<file path="src/rtl/adder_b_cla_if.sv">
// Operand/result bundle for the registered carry-lookahead adder.
// The master side presents operands with in_valid. The slave side returns
// the registered sum, the carry-out and a one-cycle out_valid pulse.
interface adder_b_cla_if #(
  parameter int N_BIT = 13
);
  logic           in_valid;
  logic [N_BIT:0] a;
  logic [N_BIT:0] b;
  logic           car;
  logic [N_BIT:0] out;
  logic           car_out;
  logic           out_valid;

  modport master (
    output in_valid, a, b, car,
    input  out, car_out, out_valid
  );

  modport slave (
    input  in_valid, a, b, car,
    output out, car_out, out_valid
  );
endinterface

</file>
<file path="src/rtl/adder_b_cla.sv">
// Registered carry-lookahead adder. Computes {car_out, out} = a + b + car
// over N_BIT+1 bit unsigned operands and registers the result.
// Every carry is a flat sum of generate/propagate products, so the
// operand-to-register path never depends on a ripple chain.
module adder_b_cla #(
  parameter int N_BIT = 13
) (
  input  logic          clk,
  input  logic          rst_n,
  adder_b_cla_if.slave  bus
);
  localparam int W = N_BIT + 1;

  // Mask with bits [lo, hi) set. When lo == hi the mask is empty, and the
  // product of propagates over that span reduces to 1.
  function automatic logic [W-1:0] span_mask(input int lo, input int hi);
    logic [W-1:0] m;
    m = '0;
    for (int k = 0; k < W; k++) begin
      m[k] = (k >= lo) && (k < hi);
    end
    return m;
  endfunction

  logic [W-1:0] g_s;   // generate terms
  logic [W-1:0] p_s;   // propagate terms (inclusive OR)
  logic [W-1:0] h_s;   // half-sum, equal to a ^ b
  logic [W:0]   c_s;   // carry into each bit, c_s[W] is the carry-out
  logic [W-1:0] s_s;   // combinational sum

  logic [W-1:0] out_r;
  logic         car_out_r;
  logic         out_valid_r;

  assign g_s = bus.a & bus.b;
  assign p_s = bus.a | bus.b;
  assign h_s = ~g_s & p_s;

  assign c_s[0] = bus.car;

  // Carry i is the OR of these terms:
  //   - the carry-in term: car propagated through bits 0..i-1;
  //   - one term per bit j < i: g[j] propagated through bits j+1..i-1.
  // Each term is a single wide AND. The OR spans all terms in one level.
  // No carry is derived from the previous one.
  for (genvar i = 1; i <= W; i++) begin : g_carry
    logic [i:0] term_s;

    assign term_s[0] = bus.car & (&(p_s | ~span_mask(0, i)));

    for (genvar j = 0; j < i; j++) begin : g_term
      assign term_s[j+1] = g_s[j] & (&(p_s | ~span_mask(j + 1, i)));
    end

    assign c_s[i] = |term_s;
  end

  assign s_s = h_s ^ c_s[W-1:0];

  // Result register: capture on in_valid, otherwise hold the result and
  // clear out_valid. Reset clears everything immediately.
  always_ff @(posedge clk or negedge rst_n) begin
    if (!rst_n) begin
      out_r       <= {W{1'b0}};
      car_out_r   <= 1'b0;
      out_valid_r <= 1'b0;
    end else begin
      out_valid_r <= bus.in_valid;
      if (bus.in_valid) begin
        out_r     <= s_s;
        car_out_r <= c_s[W];
      end else begin
        out_r     <= out_r;
        car_out_r <= car_out_r;
      end
    end
  end

  assign bus.out       = out_r;
  assign bus.car_out   = car_out_r;
  assign bus.out_valid = out_valid_r;
endmodule

</file>
<file path="src/flat_wrapper.sv">
// flat-port wrapper written by rule: the top's interface ports become plain ports
module adder_b_cla_flat 
#(
  parameter int N_BIT = 13
)
  (clk, rst_n, bus_in_valid, bus_a, bus_b, bus_car, bus_out, bus_car_out, bus_out_valid);
  adder_b_cla_if #(.N_BIT(N_BIT)) bus_i ();
  input  logic clk;
  input  logic rst_n;
  input wire logic [$bits(bus_i.in_valid)-1:0] bus_in_valid;
  input wire logic [$bits(bus_i.a)-1:0] bus_a;
  input wire logic [$bits(bus_i.b)-1:0] bus_b;
  input wire logic [$bits(bus_i.car)-1:0] bus_car;
  output wire logic [$bits(bus_i.out)-1:0] bus_out;
  output wire logic [$bits(bus_i.car_out)-1:0] bus_car_out;
  output wire logic [$bits(bus_i.out_valid)-1:0] bus_out_valid;
  assign bus_i.in_valid = bus_in_valid;
  assign bus_i.a = bus_a;
  assign bus_i.b = bus_b;
  assign bus_i.car = bus_car;
  assign bus_out = bus_i.out;
  assign bus_car_out = bus_i.car_out;
  assign bus_out_valid = bus_i.out_valid;
  adder_b_cla #(.N_BIT(N_BIT)) u_core (.clk(clk), .rst_n(rst_n), .bus(bus_i));
endmodule
</file>
<file path="config.mk">
export PLATFORM = asap7
export DESIGN_NAME = adder_b_cla_flat
export DESIGN_NICKNAME = d
export VERILOG_FILES = /design/src/rtl/adder_b_cla_if.sv /design/src/rtl/adder_b_cla.sv /design/src/flat_wrapper.sv
export SDC_FILE = /design/constraint.sdc
export NUM_CORES = 1
export LEC_CHECK = 0
export BUFFER_PORTS_ARGS = -buffer_cell BUFx2_ASAP7_75t_R
export CORE_MARGIN = 1.5
export CORE_UTILIZATION = 57
export CORNER = BC
export CTS_CLUSTER_SIZE = 24
export DETAILED_ROUTE_END_ITERATION = 12
export PLACE_DENSITY_LB_ADDON = 0.1
export SLEW_MARGIN = 20
export SYNTH_ARGS = -nofsm -noshare
export SYNTH_HDL_FRONTEND = slang
export SYNTH_SLANG_ARGS = --single-unit
</file>
<file path="constraint.sdc">
# times in ps, capacitances in fF
create_clock -name clk -period 270 [get_ports clk]
set_clock_uncertainty 15 [all_clocks]
set_input_delay 54 -clock clk [delete_from_list [all_inputs] [get_ports clk]]
set_output_delay 54 -clock clk [all_outputs]
set_load 10 [all_outputs]
</file>
### Word-level counts from Yosys, hierarchy flattened

Cells that the tools add are included.
W data, S select, Z words.

* bitwise logic cells: 110
* reductions and logical operators: 105

Operators with widths (number)
* $and A1 B1 Y1: 105
* $reduce_and A7 Y1: 8
* $reduce_and A8 Y1: 7
* $reduce_and A6 Y1: 9
* $reduce_and A9 Y1: 6
* $reduce_and A10 Y1: 5
* $reduce_and A5 Y1: 10
* $reduce_and A11 Y1: 4
* $reduce_and A4 Y1: 11
* $reduce_and A12 Y1: 3
* $reduce_and A3 Y1: 12
* $and A14 B14 Y14: 2
* $reduce_and A13 Y1: 2
* $reduce_and A2 Y1: 13
* $reduce_or A15 Y1: 1
* $not A14 Y14: 1
* $or A14 B14 Y14: 1
* $reduce_and A14 Y1: 1
* $reduce_or A14 Y1: 1
* $xor A14 B14 Y14: 1
* $reduce_or A13 Y1: 1
* $reduce_or A12 Y1: 1
* $reduce_or A11 Y1: 1
* $reduce_or A10 Y1: 1
* 8 further kinds: 8

* register bits after elaboration: 16
* bits of input ports: 32
* output and inout bits: 16
* word-level logic and storage cells: 218

### Logic depth before layout (Yosys ltp)

Gate-level depths: netlist (run 1).

* depth after elaboration: 5
* mapped depth: 8
* depth with buffers taken out: 8

### Worst setup path before layout (run 1)

Ideal clock, no wire load.

* path kind: input to register
* from: input port bus_b[0]
* to: register u_core.out_r[3], in the netlist u_core.bus.out[3]
* setup time: 14.7 ps
* arrival time: 199.2 ps
* required time: 240.3 ps
* setup slack: 41.2 ps
* stages on the path: 8
* buffers on the path: 0
* cells stage by stage: INVx1 FAx1 FAx1 INVx1 FAx1 XOR2x2 XNOR2x2 OA21x2

* word-level cells in the longest chain between the ends: 5
* elaborated cells between the ends (all ways): 7
* those cells by class: 5 x bitwise; 2 x reduce/logical

RTL lines
* from (decl): RTL line flat_wrapper.sv:12 `input wire logic [$bits(bus_i.b)-1:0] bus_b;`
* $or A14 B14 Y14: RTL line adder_b_cla.sv:36 `assign p_s = bus.a | bus.b;`
* $reduce_and A3 Y1: RTL line adder_b_cla.sv:49 `assign term_s[0] = bus.car & (&(p_s | ~span_mask(0, i)));`
* $and A1 B1 Y1: RTL line adder_b_cla.sv:49
* $reduce_or A4 Y1 (*): RTL line adder_b_cla.sv:55 `assign c_s[i] = |term_s;`
* $xor A14 B14 Y14 (*): RTL line adder_b_cla.sv:58 `assign s_s = h_s ^ c_s[W-1:0];`
* to (signal assigned): RTL line adder_b_cla.sv:64 `out_r <= {W{1'b0}};`
* to (signal assigned): RTL line adder_b_cla.sv:70 `out_r <= s_s;`
* to (signal assigned): RTL line adder_b_cla.sv:73 `out_r <= out_r;`
* to (decl): RTL line adder_b_cla.sv:31 `logic [W-1:0] out_r;`

Every way passes the cells marked *; elsewhere a longest branch is shown, timed or not.
A chain may end at the register's enable or synchronous reset.

### Worst setup path in the final report (run 1)

Ends and elaborated chain as after synthesis.

==> key figures, run 1 <==
Layout
  – Commonest non-fill, non-tap cell in the layout: BUFx2
  – Most frequent cells in the layout: 50 x BUFx2, 24 x INVx1, 16 x DFFASRHQNx1, 16 x TIEHIx1, 14 x NAND2x1
  – Register area: ~6 um^2
  – Fillers: ~340
  – Share of layout cells above drive strength 1: between 40% and 50%
  – N_diodes: 0
  – Syn-to-layout area delta: 13.0%
  – Area occupied by multi-input gates: 23.0 um^2
  – Final Net Count: between 300 and 400

Die
  – Die width: roughly 11 um
  – Die H: around 11 um
  – Row count: 27
  – DIE AREA: ~110 um^2
  – Core area: ~54 um^2
  – Top-Level Pins: 48
  – Effective utilization at floorplan: about three fifths

Clock network
  – CTS tree: done
  – Hold buffers post-CTS: 0
  – Worst-path clk slew: around 19 ps
  – Clk Latency, worst-skew pair: 31 ps
  – H-tree levels: 1
  – Clock tree sinks: 16
  – CTS buffer count: 3
  – Postcts setup bufs: 0
  – CTS-repair resized insts: 0
  – Root buf cell: BUFx2
  – Maximum root-to-sink buffer count: 2

Synth
  – XOR/XNOR Fraction of Synth Area: around 7.5%
  – Ys async rst share: 100%
  – Cell area after synthesis: roughly 32 um^2
  – Adder-Cell Fraction of Synth Area: under 10%
  – Mean Syn Cell Area: ~0.13 um^2
  – Synth Warn #: 1
  – Sequential-to-total area share from yosys stat: between 10% and 20%
  – Compound-gate portion of the synthesized area: about two fifths
  – Simple-gate share of the synthesized area: between 20% and 30%
  – Top_reg_cell synth: DFFASRHQNx1
  – Unique masters post-synth: 43
  – Post-synthesis cell count: 240
  – Register bit total from synthesis: 16
  – Largest family of logic cells by synthesized area: compound AO/OA/AOI/OAI gates

GRT
  – Vias in the first global route: 2231
  – Total GRT Usage: 7.07%
  – First-pass GRT wire length: about 1.1 mm
  – Congestion Overflow GR: 0
  – Maximum number of pins on one net before global-route repair: 19

Timing
  – Final slew viol count: 0
  – Relative slew slack: approximately 84%
  – Endpoints failing hold: 0
  – # setup viols final: 0
  – Final period util: between 80 and 90%
  – Worst setup margin: about 54 ps
  – Setup_tns: 0 ps
  – Fmax: around 4600 MHz
  – Fin crit period: between 200 and 250 ps
  – Worst-margin pin slew: between 50 and 60 ps
  – RSZ-0062 raised after global routing: false

Placement
  – RD Place Congestion: 0.530
  – Pre-CTS WS: about 21 ps
  – Port bufs: 47
  – HPWL Detailed: 532 um

Route
  – DRT iter0 DRCs: 50
  – Residual DRC count: 0
  – Wire length on M3: approximately 270 um
  – Drt wl/cell: around 1.9 um
  – Routed wire length on M4: approximately 66 um
  – DR vias/cell: 7.28
  – Vias: around 2500
  – Post-route ant nets: 0
  – Drt pass-1 iters: 2
  – Routed wire length: roughly 640 um
  – DRT M2 WL: about 270 um

Power
  – Part of the power in registers: a little over a quarter
  – Gate power share: a little under two thirds
  – VDD IR-drop max: 1990 uV
  – Static Leakage: roughly 19 nW
  – Cell internal pwr: approximately 0.22 mW
  – Switching power share of the total: a little under half
  – Total chip power: ~0.41 mW
  – NetSw: 0.192 mW
  – Pwr dens: roughly 11000 nW/um^2
  – Clk network pwr share: 9.9%

Critical path
  – Worst Setup Path Type: input pin to flop
  – Critical Path AT: around 220 ps
  – Reg2Reg Depth: 4
  – Worst reg-to-reg setup slack: ~120 ps
  – Worst Path Max Fanout: 3
  – Reg2reg start: u_core.bus.out[11]
  – CP Capture Type: flop
  – Worst setup SP type: input pin
  – RR Endpoint: u_core.bus.out[11]
  – Req. time, crit path: about 270 ps

Run status
  – Status: complete, no violations

Worst hold path
  – Hold Crit Class: input pin to asynchronous set/reset pin

Job
  – MaxCap Viol Count: 0
## flip-flops by register name, indices dropped and copies added, names as in the netlist
name	cells
u_core.bus.out	14
u_core.bus.out_valid	1
u_core.bus.car_out	1
## area by class of cell
type	instances	area share, %
Clock buffer	3	0.603
Inverter	24	2.89
Multi-Input combinational cell	178	63.4
Sequential cell	16	16.7
Tap cell	54	4.34
Tie cell	16	1.93
Timing Repair Buffer	50	10.2
## routing by layer
metal | up-vias | share of wire [%] | global-route usage, %
M1 | 972 | - | -
M4 | 27 | 10 | 1.64
M3 | 153 | 42 | 12.1
M6 | 0 | 0 | 0
M2 | 1329 | 42 | 17.9
M7 | - | 0 | 0
M5 | 2 | 5.5 | 2.95
## metrics by stage
step / cells / util, % / hold slack, ps / area, um^2
floorplan: 255 / - / 22.1 / 32.8
detailed placement: 338 / 66.4 / 31.2 / 36.1
global route: 341 / 66.8 / 9.76 / 36.3
global placement: 338 / 66.4 / 30.1 / 36.1
finish: 341 / 66.8 / 11.0 / 36.3
CTS: 341 / 66.8 / 11.0 / 36.3
## cell usage after synthesis (all sizes together) (4+ instances only)
cell type | count | share of area (%)
INV | 24 | 3.3
BUF | 21 | 6.1
DFFASRHQN | 16 | 19
NAND2 | 14 | 3.8
AND3 | 11 | 3.0
AO21 | 11 | 3.0
AO22 | 11 | 4.5
OR2 | 11 | 3.0
AND2 | 10 | 2.7
OA211 | 10 | 3.6
XOR2 | 9 | 4.5
OA21 | 7 | 2.2
AO221 | 6 | 2.8
OA22 | 6 | 2.7
XNOR2 | 6 | 3.0
AND4 | 5 | 1.6
NOR2 | 5 | 1.4
AO31 | 4 | 2.9
AO32 | 4 | 1.5
AOI211 | 4 | 2.2
MAJ | 4 | 1.6
NAND3 | 4 | 2.0
OA222 | 4 | 2.2
OA31 | 4 | 2.7
## how the worst max path moves through the flow
stage               cells after the start  slack [ps]     start                end
floorplan                               8          41  bus_b[0]  u_core.bus.out[3]
global placement                        9          23  bus_b[0]  u_core.bus.out[3]
detailed placement                      9          21  bus_b[0]  u_core.bus.out[3]
CTS                                     9          54  bus_b[0]  u_core.bus.out[3]
global route                            9          49  bus_b[0]  u_core.bus.out[3]
finish                                  9          54  bus_b[0]  u_core.bus.out[3]
## power groups by stage
stage | Sequential (mW) | Combinational [mW] | Clock [mW]
2_1_floorplan | 0.111 | 0.221 | 0
3_3_place_gp | 0.112 | 0.262 | 0
3_5_place_dp | 0.113 | 0.263 | 0
4_1_cts | 0.111 | 0.263 | 0.0419
5_1_grt | 0.111 | 0.272 | 0.0453
6_report | 0.110 | 0.262 | 0.0411
## logic make-up after synthesis
group | count (synthesis)
AOI/OAI and AO/OA | 86
and+or+nand+nor | 70
buffers and inverters | 45
DFF | 16
xor gates and xnor gates | 15
adders and majority gates | 7
other | 1
## worst max-delay path: stages
cell and delay [ps]:
BUFx2 13, INVx1 10, FAx1 20, FAx1 20, INVx1 16, FAx1 21, XOR2x2 30, XNOR2x2 20
OA21x2 15
Note: power is estimated with default switching activity, not from simulation.
==> run 2: changes to the inputs <==
- clock period: 270 -> 221 ps (I/O delays scaled with it)
==> key figures, run 2 (synthesized netlist as in run 1, its figures left out) <==
GRT
  – Maximum number of pins on one net before global-route repair: 17 (-2)
  – Congestion Overflow GR: 0 (unchanged)
  – Vias in the first global route: 2378 (+6.6%)
  – Total GRT Usage: 7.48% (+0.41 points)
  – First-pass GRT wire length: 1.11 mm (+5.2%)

Die
  – Row count: 27 (unchanged)
  – Die H: 10.5 um (unchanged)
  – Effective utilization at floorplan: 59.1% (unchanged)
  – DIE AREA: 110 um^2 (unchanged)
  – Top-Level Pins: 48 (unchanged)
  – Core area: 54.3 um^2 (unchanged)
  – Die width: 10.5 um (unchanged)

Critical path
  – Worst setup SP type: input pin
  – Worst Path Max Fanout: 3 (unchanged)
  – Req. time, crit path: 226 ps (-48 ps)
  – CP Capture Type: flop
  – Worst reg-to-reg setup slack: 74 ps (-49 ps)
  – Critical Path AT: 211 ps (-8 ps)
  – Worst Setup Path Type: input pin to flop

Route
  – Wire length on M3: 313 um (+16%)
  – Drt pass-1 iters: 4 (+2)
  – Vias: 2624 (+5.7%)
  – Routed wire length: 677 um (+6.3%)
  – Drt wl/cell: 1.81 um (-3.1%)
  – Post-route ant nets: 0 (unchanged)
  – Highest routed layer: M5
  – DR vias/cell: 7.02 (-3.6%)
  – DRT iter0 DRCs: 83 (+66%)
  – DRT M2 WL: 266 um (unchanged)
  – Routed wire length on M4: 68 um (+3.0%)
  – Residual DRC count: 0 (unchanged)

Timing
  – Setup_tns: 0 ps (unchanged)
  – Endpoints failing hold: 0 (unchanged)
  – Fin crit period: 207 ps
  – Worst-margin pin slew: 50.7 ps (-1.13 ps)
  – Final period util: between 90% and 100%
  – # setup viols final: 0 (unchanged)
  – Relative slew slack: 84.2% (+0.35 points)
  – Final slew viol count: 0 (unchanged)
  – RSZ-0062 raised after global routing: false
  – Fmax: just under 5000 MHz

Layout
  – N_diodes: 0 (unchanged)
  – Syn-to-layout area delta: 22.4%
  – Final Net Count: 356 (+9.9%)
  – Fillers: 306 (-9.2%)
  – Fin cells: 374 (+9.7%)
  – Commonest non-fill, non-tap cell in the layout: BUFx2
  – Most frequent cells in the layout: 51 x BUFx2, 33 x BUFx3, 24 x INVx1, 16 x DFFASRHQNx1, 16 x TIEHIx1
  – Largest register FFs: 14 (unchanged)
  – Share of layout cells above drive strength 1: 53.4% (+5.4 points)

Clock network
  – Postcts setup bufs: 0 (unchanged)
  – Worst-path clk slew: 21 ps (+2 ps)
  – CTS tree: done
  – CTS buffer count: 3 (unchanged)
  – Root buf cell: BUFx2
  – Clk Latency, worst-skew pair: 32 ps (about the same)
  – Maximum root-to-sink buffer count: 2 (unchanged)
  – H-tree levels: 1 (unchanged)
  – Clock tree sinks: 16 (unchanged)

Placement
  – Port bufs: 47 (unchanged)
  – RD Place Congestion: 0.542 (+2.2%)
  – Dpl cells: 369 (+9.2%)
  – HPWL Detailed: 578 um (+8.6%)

Worst hold path
  – Hold Crit Class: input pin to asynchronous set/reset pin

Power
  – Static Leakage: 21.5 nW (+12%)
  – VDD IR-drop max: 3170 uV (+60%)
  – Pwr dens: 14000 nW/um^2 (+23%)

Run status
  – Status: complete, no violations

Job
  – MaxCap Viol Count: 0 (unchanged)
==> run 2: path summary, 6_finish.rpt <==
path	from	end	depth (start not counted)
worst max-delay path	bus_b[0]	u_core.bus.out[3]	9
worst min-delay path	rst_n	u_core.bus.out[1]	2
worst max register to register	u_core.bus.out[11]	u_core.bus.out[11]	4
worst min register to register	u_core.bus.out[7]	u_core.bus.out[7]	1
max in group asynchronous	rst_n	u_core.bus.out[13]	2
min in group clk	bus_a[13]	u_core.bus.car_out	3
==> run 2: through the flow <==
stage | setup slack, ps | utilization [%] | hold slack (ps) | power [mW] | area (um^2)
after floorplan | 1.95 | - | 12.3 | 0.406 | 32.8
after global placement | -17.7 | 71.5 | 30.2 | 0.477 | 38.8
after detailed placement | -19.5 | 71.5 | 30.6 | 0.481 | 38.8
after CTS | 14.7 | 72.2 | 0.142 | 0.552 | 39.2
after global routing | 10.1 | 72.4 | 10.1 | 0.568 | 39.3
final | 14.5 | 72.4 | 11.0 | 0.551 | 39.3
==> run 2: worst max-delay path, stage by stage <==
cell	delay [ps]
BUFx2	13
INVx1	10
FAx1	21
FAx1	20
INVx1	16
FAx1	21
XOR2x2	30
XNOR2x2	20
OA21x2	15
==> run 2: report_power, final <==
group	internal, mW	switching, mW	total (mW)
clock	0.0386	0.0338	0.0724
combinational	0.147	0.196	0.343
sequential	0.122	0.0126	0.135
total	0.308	0.242	0.551
==> run 2: layout make-up <==
class	instances	area (um^2)	area share (%)
clock buffer	4	0.394	1.00
inverter	24	1.05	2.67
multi-input combinational	178	23.0	58.5
sequential	16	6.07	15.4
tap	54	1.57	4.01
tie	16	0.700	1.78
timing repair buffer	82	6.53	16.6
==> run 2: timing repair <==
action,CTS,global route
hold buffers,0,1
resized for setup,0,0
endpoints found under the hold margin,0,7
==> run 2: routing by layer <==
layer	GRT usage, %	up-vias
M7	0	-
M6	0	0
M5	2.34	0
M4	1.50	25
M3	14.2	157
M2	18.3	1405
M1	-	1037
==> run 3: changes to the inputs <==
- GPL_TIMING_DRIVEN: default -> 0
==> key figures, run 3 (synthesized netlist as in run 1, its figures left out) <==
Run status
  – Status: complete, no violations

Timing
  – Final period util: 93.7% (+0.24 points)
  – Setup_tns: 0 ps (unchanged)
  – Relative slew slack: 84.3% (+0.13 points)
  – Final slew viol count: 0 (unchanged)
  – Endpoints failing hold: 0 (unchanged)
  – # setup viols final: 0 (unchanged)
  – Fin crit period: 207 ps (+0.532 ps)
  – Fmax: 4830 MHz (-0.26%)
  – Final Hold Slack: 6.85 ps (-4.14 ps)
  – Worst-margin pin slew: 50.3 ps (-0.414 ps)
  – RSZ-0062 raised after global routing: false

GRT
  – Maximum number of pins on one net before global-route repair: 17 (unchanged)
  – First-pass GRT wire length: 1.04 mm (-6.4%)
  – Vias in the first global route: 2260 (-5.0%)
  – Congestion Overflow GR: 0 (unchanged)
  – Total GRT Usage: 6.91% (-0.57 points)

Critical path
  – Reg2Reg Depth: 4 (unchanged)
  – Origin of the worst setup path: bus_b[0]
  – CP Capture Type: flop
  – CP max stage cell: XOR2x2
  – Critical Path AT: 211 ps (about the same)
  – RR Endpoint: u_core.bus.out[11]
  – Worst reg-to-reg setup slack: 74 ps (about the same)
  – Worst Path Max Fanout: 3 (unchanged)
  – CP most frequent cell: FAx1
  – Critical Path Max Stage Delay: 30 ps (about the same)
  – Req. time, crit path: 225 ps (about the same)
  – Worst-path cell chain: BUFx2 -> INVx1 -> FAx1 -> FAx1 -> INVx1 -> FAx1 -> XOR2x2 -> XNOR2x2 -> OA21x2
  – Worst Setup Path Type: input pin to flop
  – Worst setup SP type: input pin
  – Reg2reg start: u_core.bus.out[11]

Worst hold path
  – Worst Hold Launch: bus_in_valid
  – Hold Crit Class: input pin to flop
  – Hold depth: 2
  – Hold Path Sink: u_core.bus.out_valid

Die
  – Top-Level Pins: 48 (unchanged)
  – Effective utilization at floorplan: 59.1% (unchanged)
  – Core area: 54.3 um^2 (unchanged)
  – Die width: 10.5 um (unchanged)
  – Die H: 10.5 um (unchanged)
  – DIE AREA: 110 um^2 (unchanged)
  – Row count: 27 (unchanged)

Power
  – Switching power share of the total: 44.5% (+0.50 points)
  – Clk network pwr share: 13.7% (+0.5 points)
  – Static Leakage: 20.1 nW (-6.4%)
  – VDD IR-drop max: 2420 uV (-24%)
  – Part of the power in registers: 25.2% (+0.7 points)
  – Pwr dens: 14300 nW/um^2 (+2.1%)
  – NetSw: 0.238 mW (-1.9%)
  – Gate power share: 61.1% (-1.3 points)
  – Total chip power: 0.534 mW (-3.0%)
  – Cell internal pwr: 0.296 mW (-3.9%)

Placement
  – Port bufs: 34 (-28%)
  – HPWL Detailed: 531 um (-8.3%)
  – Dpl cells: 343 (-7.0%)
  – RD Place Congestion: 0.527 (-2.8%)

Layout
  – Syn-to-layout area delta: 16.3%
  – Fin util: 68.8% (-3.6 points)
  – N_diodes: 0 (unchanged)
  – Share of layout cells above drive strength 1: 49.5% (-3.9 points)
  – Fillers: 301 (-1.6%)
  – Commonest non-fill, non-tap cell in the layout: BUFx2
  – Fin cells: 349 (-6.7%)
  – Final Net Count: 331 (-7.0%)
  – Largest register FFs: 14 (unchanged)
  – Most frequent cells in the layout: 51 x BUFx2, 24 x INVx1, 16 x DFFASRHQNx1, 16 x TIEHIx1, 14 x NAND2x1

Route
  – Residual DRC count: 0 (unchanged)
  – Vias: 2499 (-4.8%)
  – Post-route ant nets: 0 (unchanged)
  – Routed wire length: 640 um (-5.5%)
  – DRT iter0 DRCs: 89 (+7.2%)
  – Drt wl/cell: 1.83 um (+1.3%)
  – DR vias/cell: 7.16 (+2.1%)
  – Drt pass-1 iters: 4 (unchanged)

Clock network
  – H-tree levels: 1 (unchanged)
  – Worst-path clk slew: 21 ps (about the same)
  – Root buf cell: BUFx2
  – Clk Latency, worst-skew pair: 31 ps (about the same)
  – Postcts setup bufs: 0 (unchanged)
  – CTS-repair resized insts: 0 (unchanged)
  – CTS buffer count: 3 (unchanged)
  – Clock tree sinks: 16 (unchanged)
  – CTS tree: done
  – Maximum root-to-sink buffer count: 2 (unchanged)

Job
  – MaxCap Viol Count: 0 (unchanged)
[run 3: worst max path at each step]
stage	slack [ps]	endpoint
CTS	14	u_core.bus.out[3]
global route	7	u_core.bus.out[3]
detailed placement	-20	u_core.bus.out[3]
global placement	-18	u_core.bus.out[3]
floorplan	2	u_core.bus.out[3]
finish	14	u_core.bus.out[3]
[run 3: layout make-up]
class                   count  area, um^2  share of cell area (%)
multi-input cells         178        23.0                    61.6
clock buffers               4       0.394                    1.05
tie cells                  16       0.700                    1.87
flip-flops and latches     16        6.07                    16.2
plain buffers              21        1.95                    5.23
well taps                  54        1.57                    4.22
repair buffers             36        2.62                    7.03
inverters                  24        1.05                    2.81
[run 3: power by group through the flow]
stage / logic (mW) / registers, mW / clock network, mW
6_report: 0.326 / 0.135 / 0.0732
3_5_place_dp: 0.326 / 0.138 / 0
4_1_cts: 0.327 / 0.135 / 0.0736
5_1_grt: 0.338 / 0.136 / 0.0770
2_1_floorplan: 0.270 / 0.136 / 0
3_3_place_gp: 0.324 / 0.137 / 0
[run 3: critical path, delay by kind of cell]
family,cells,cell delay [ps]
XOR/XNOR,2,51
AO/OA/AOI/OAI,1,15
adder cells (fa/ha/maj),3,61
buffers and inverters,3,39
[run 3: through the flow]
| step | worst slack [ps] | instance area, um^2 |
|---|---|---|
| 2_1_floorplan | 1.95 | 32.8 |
| 3_3_place_gp | -17.6 | 36.8 |
| 3_5_place_dp | -20.0 | 36.8 |
| 4_1_cts | 13.9 | 37.3 |
| 5_1_grt | 6.92 | 37.4 |
| 6_report | 13.9 | 37.4 |
[run 3: timing repair]
action | in CTS | in global routing
endpoints found under the hold margin | 1 | 6
hold buffers | 1 | 1
setup endpoints to repair | 0 | 0
[run 3: routing by layer]
metal  vias up  GRT usage [%]  wire (um)
M7           -              0          0
M1         987              -          -
M5           0           2.53         30
M4          27          0.986         46
M6           0              0          0
M2        1349           17.1        280
M3         136           12.9        282
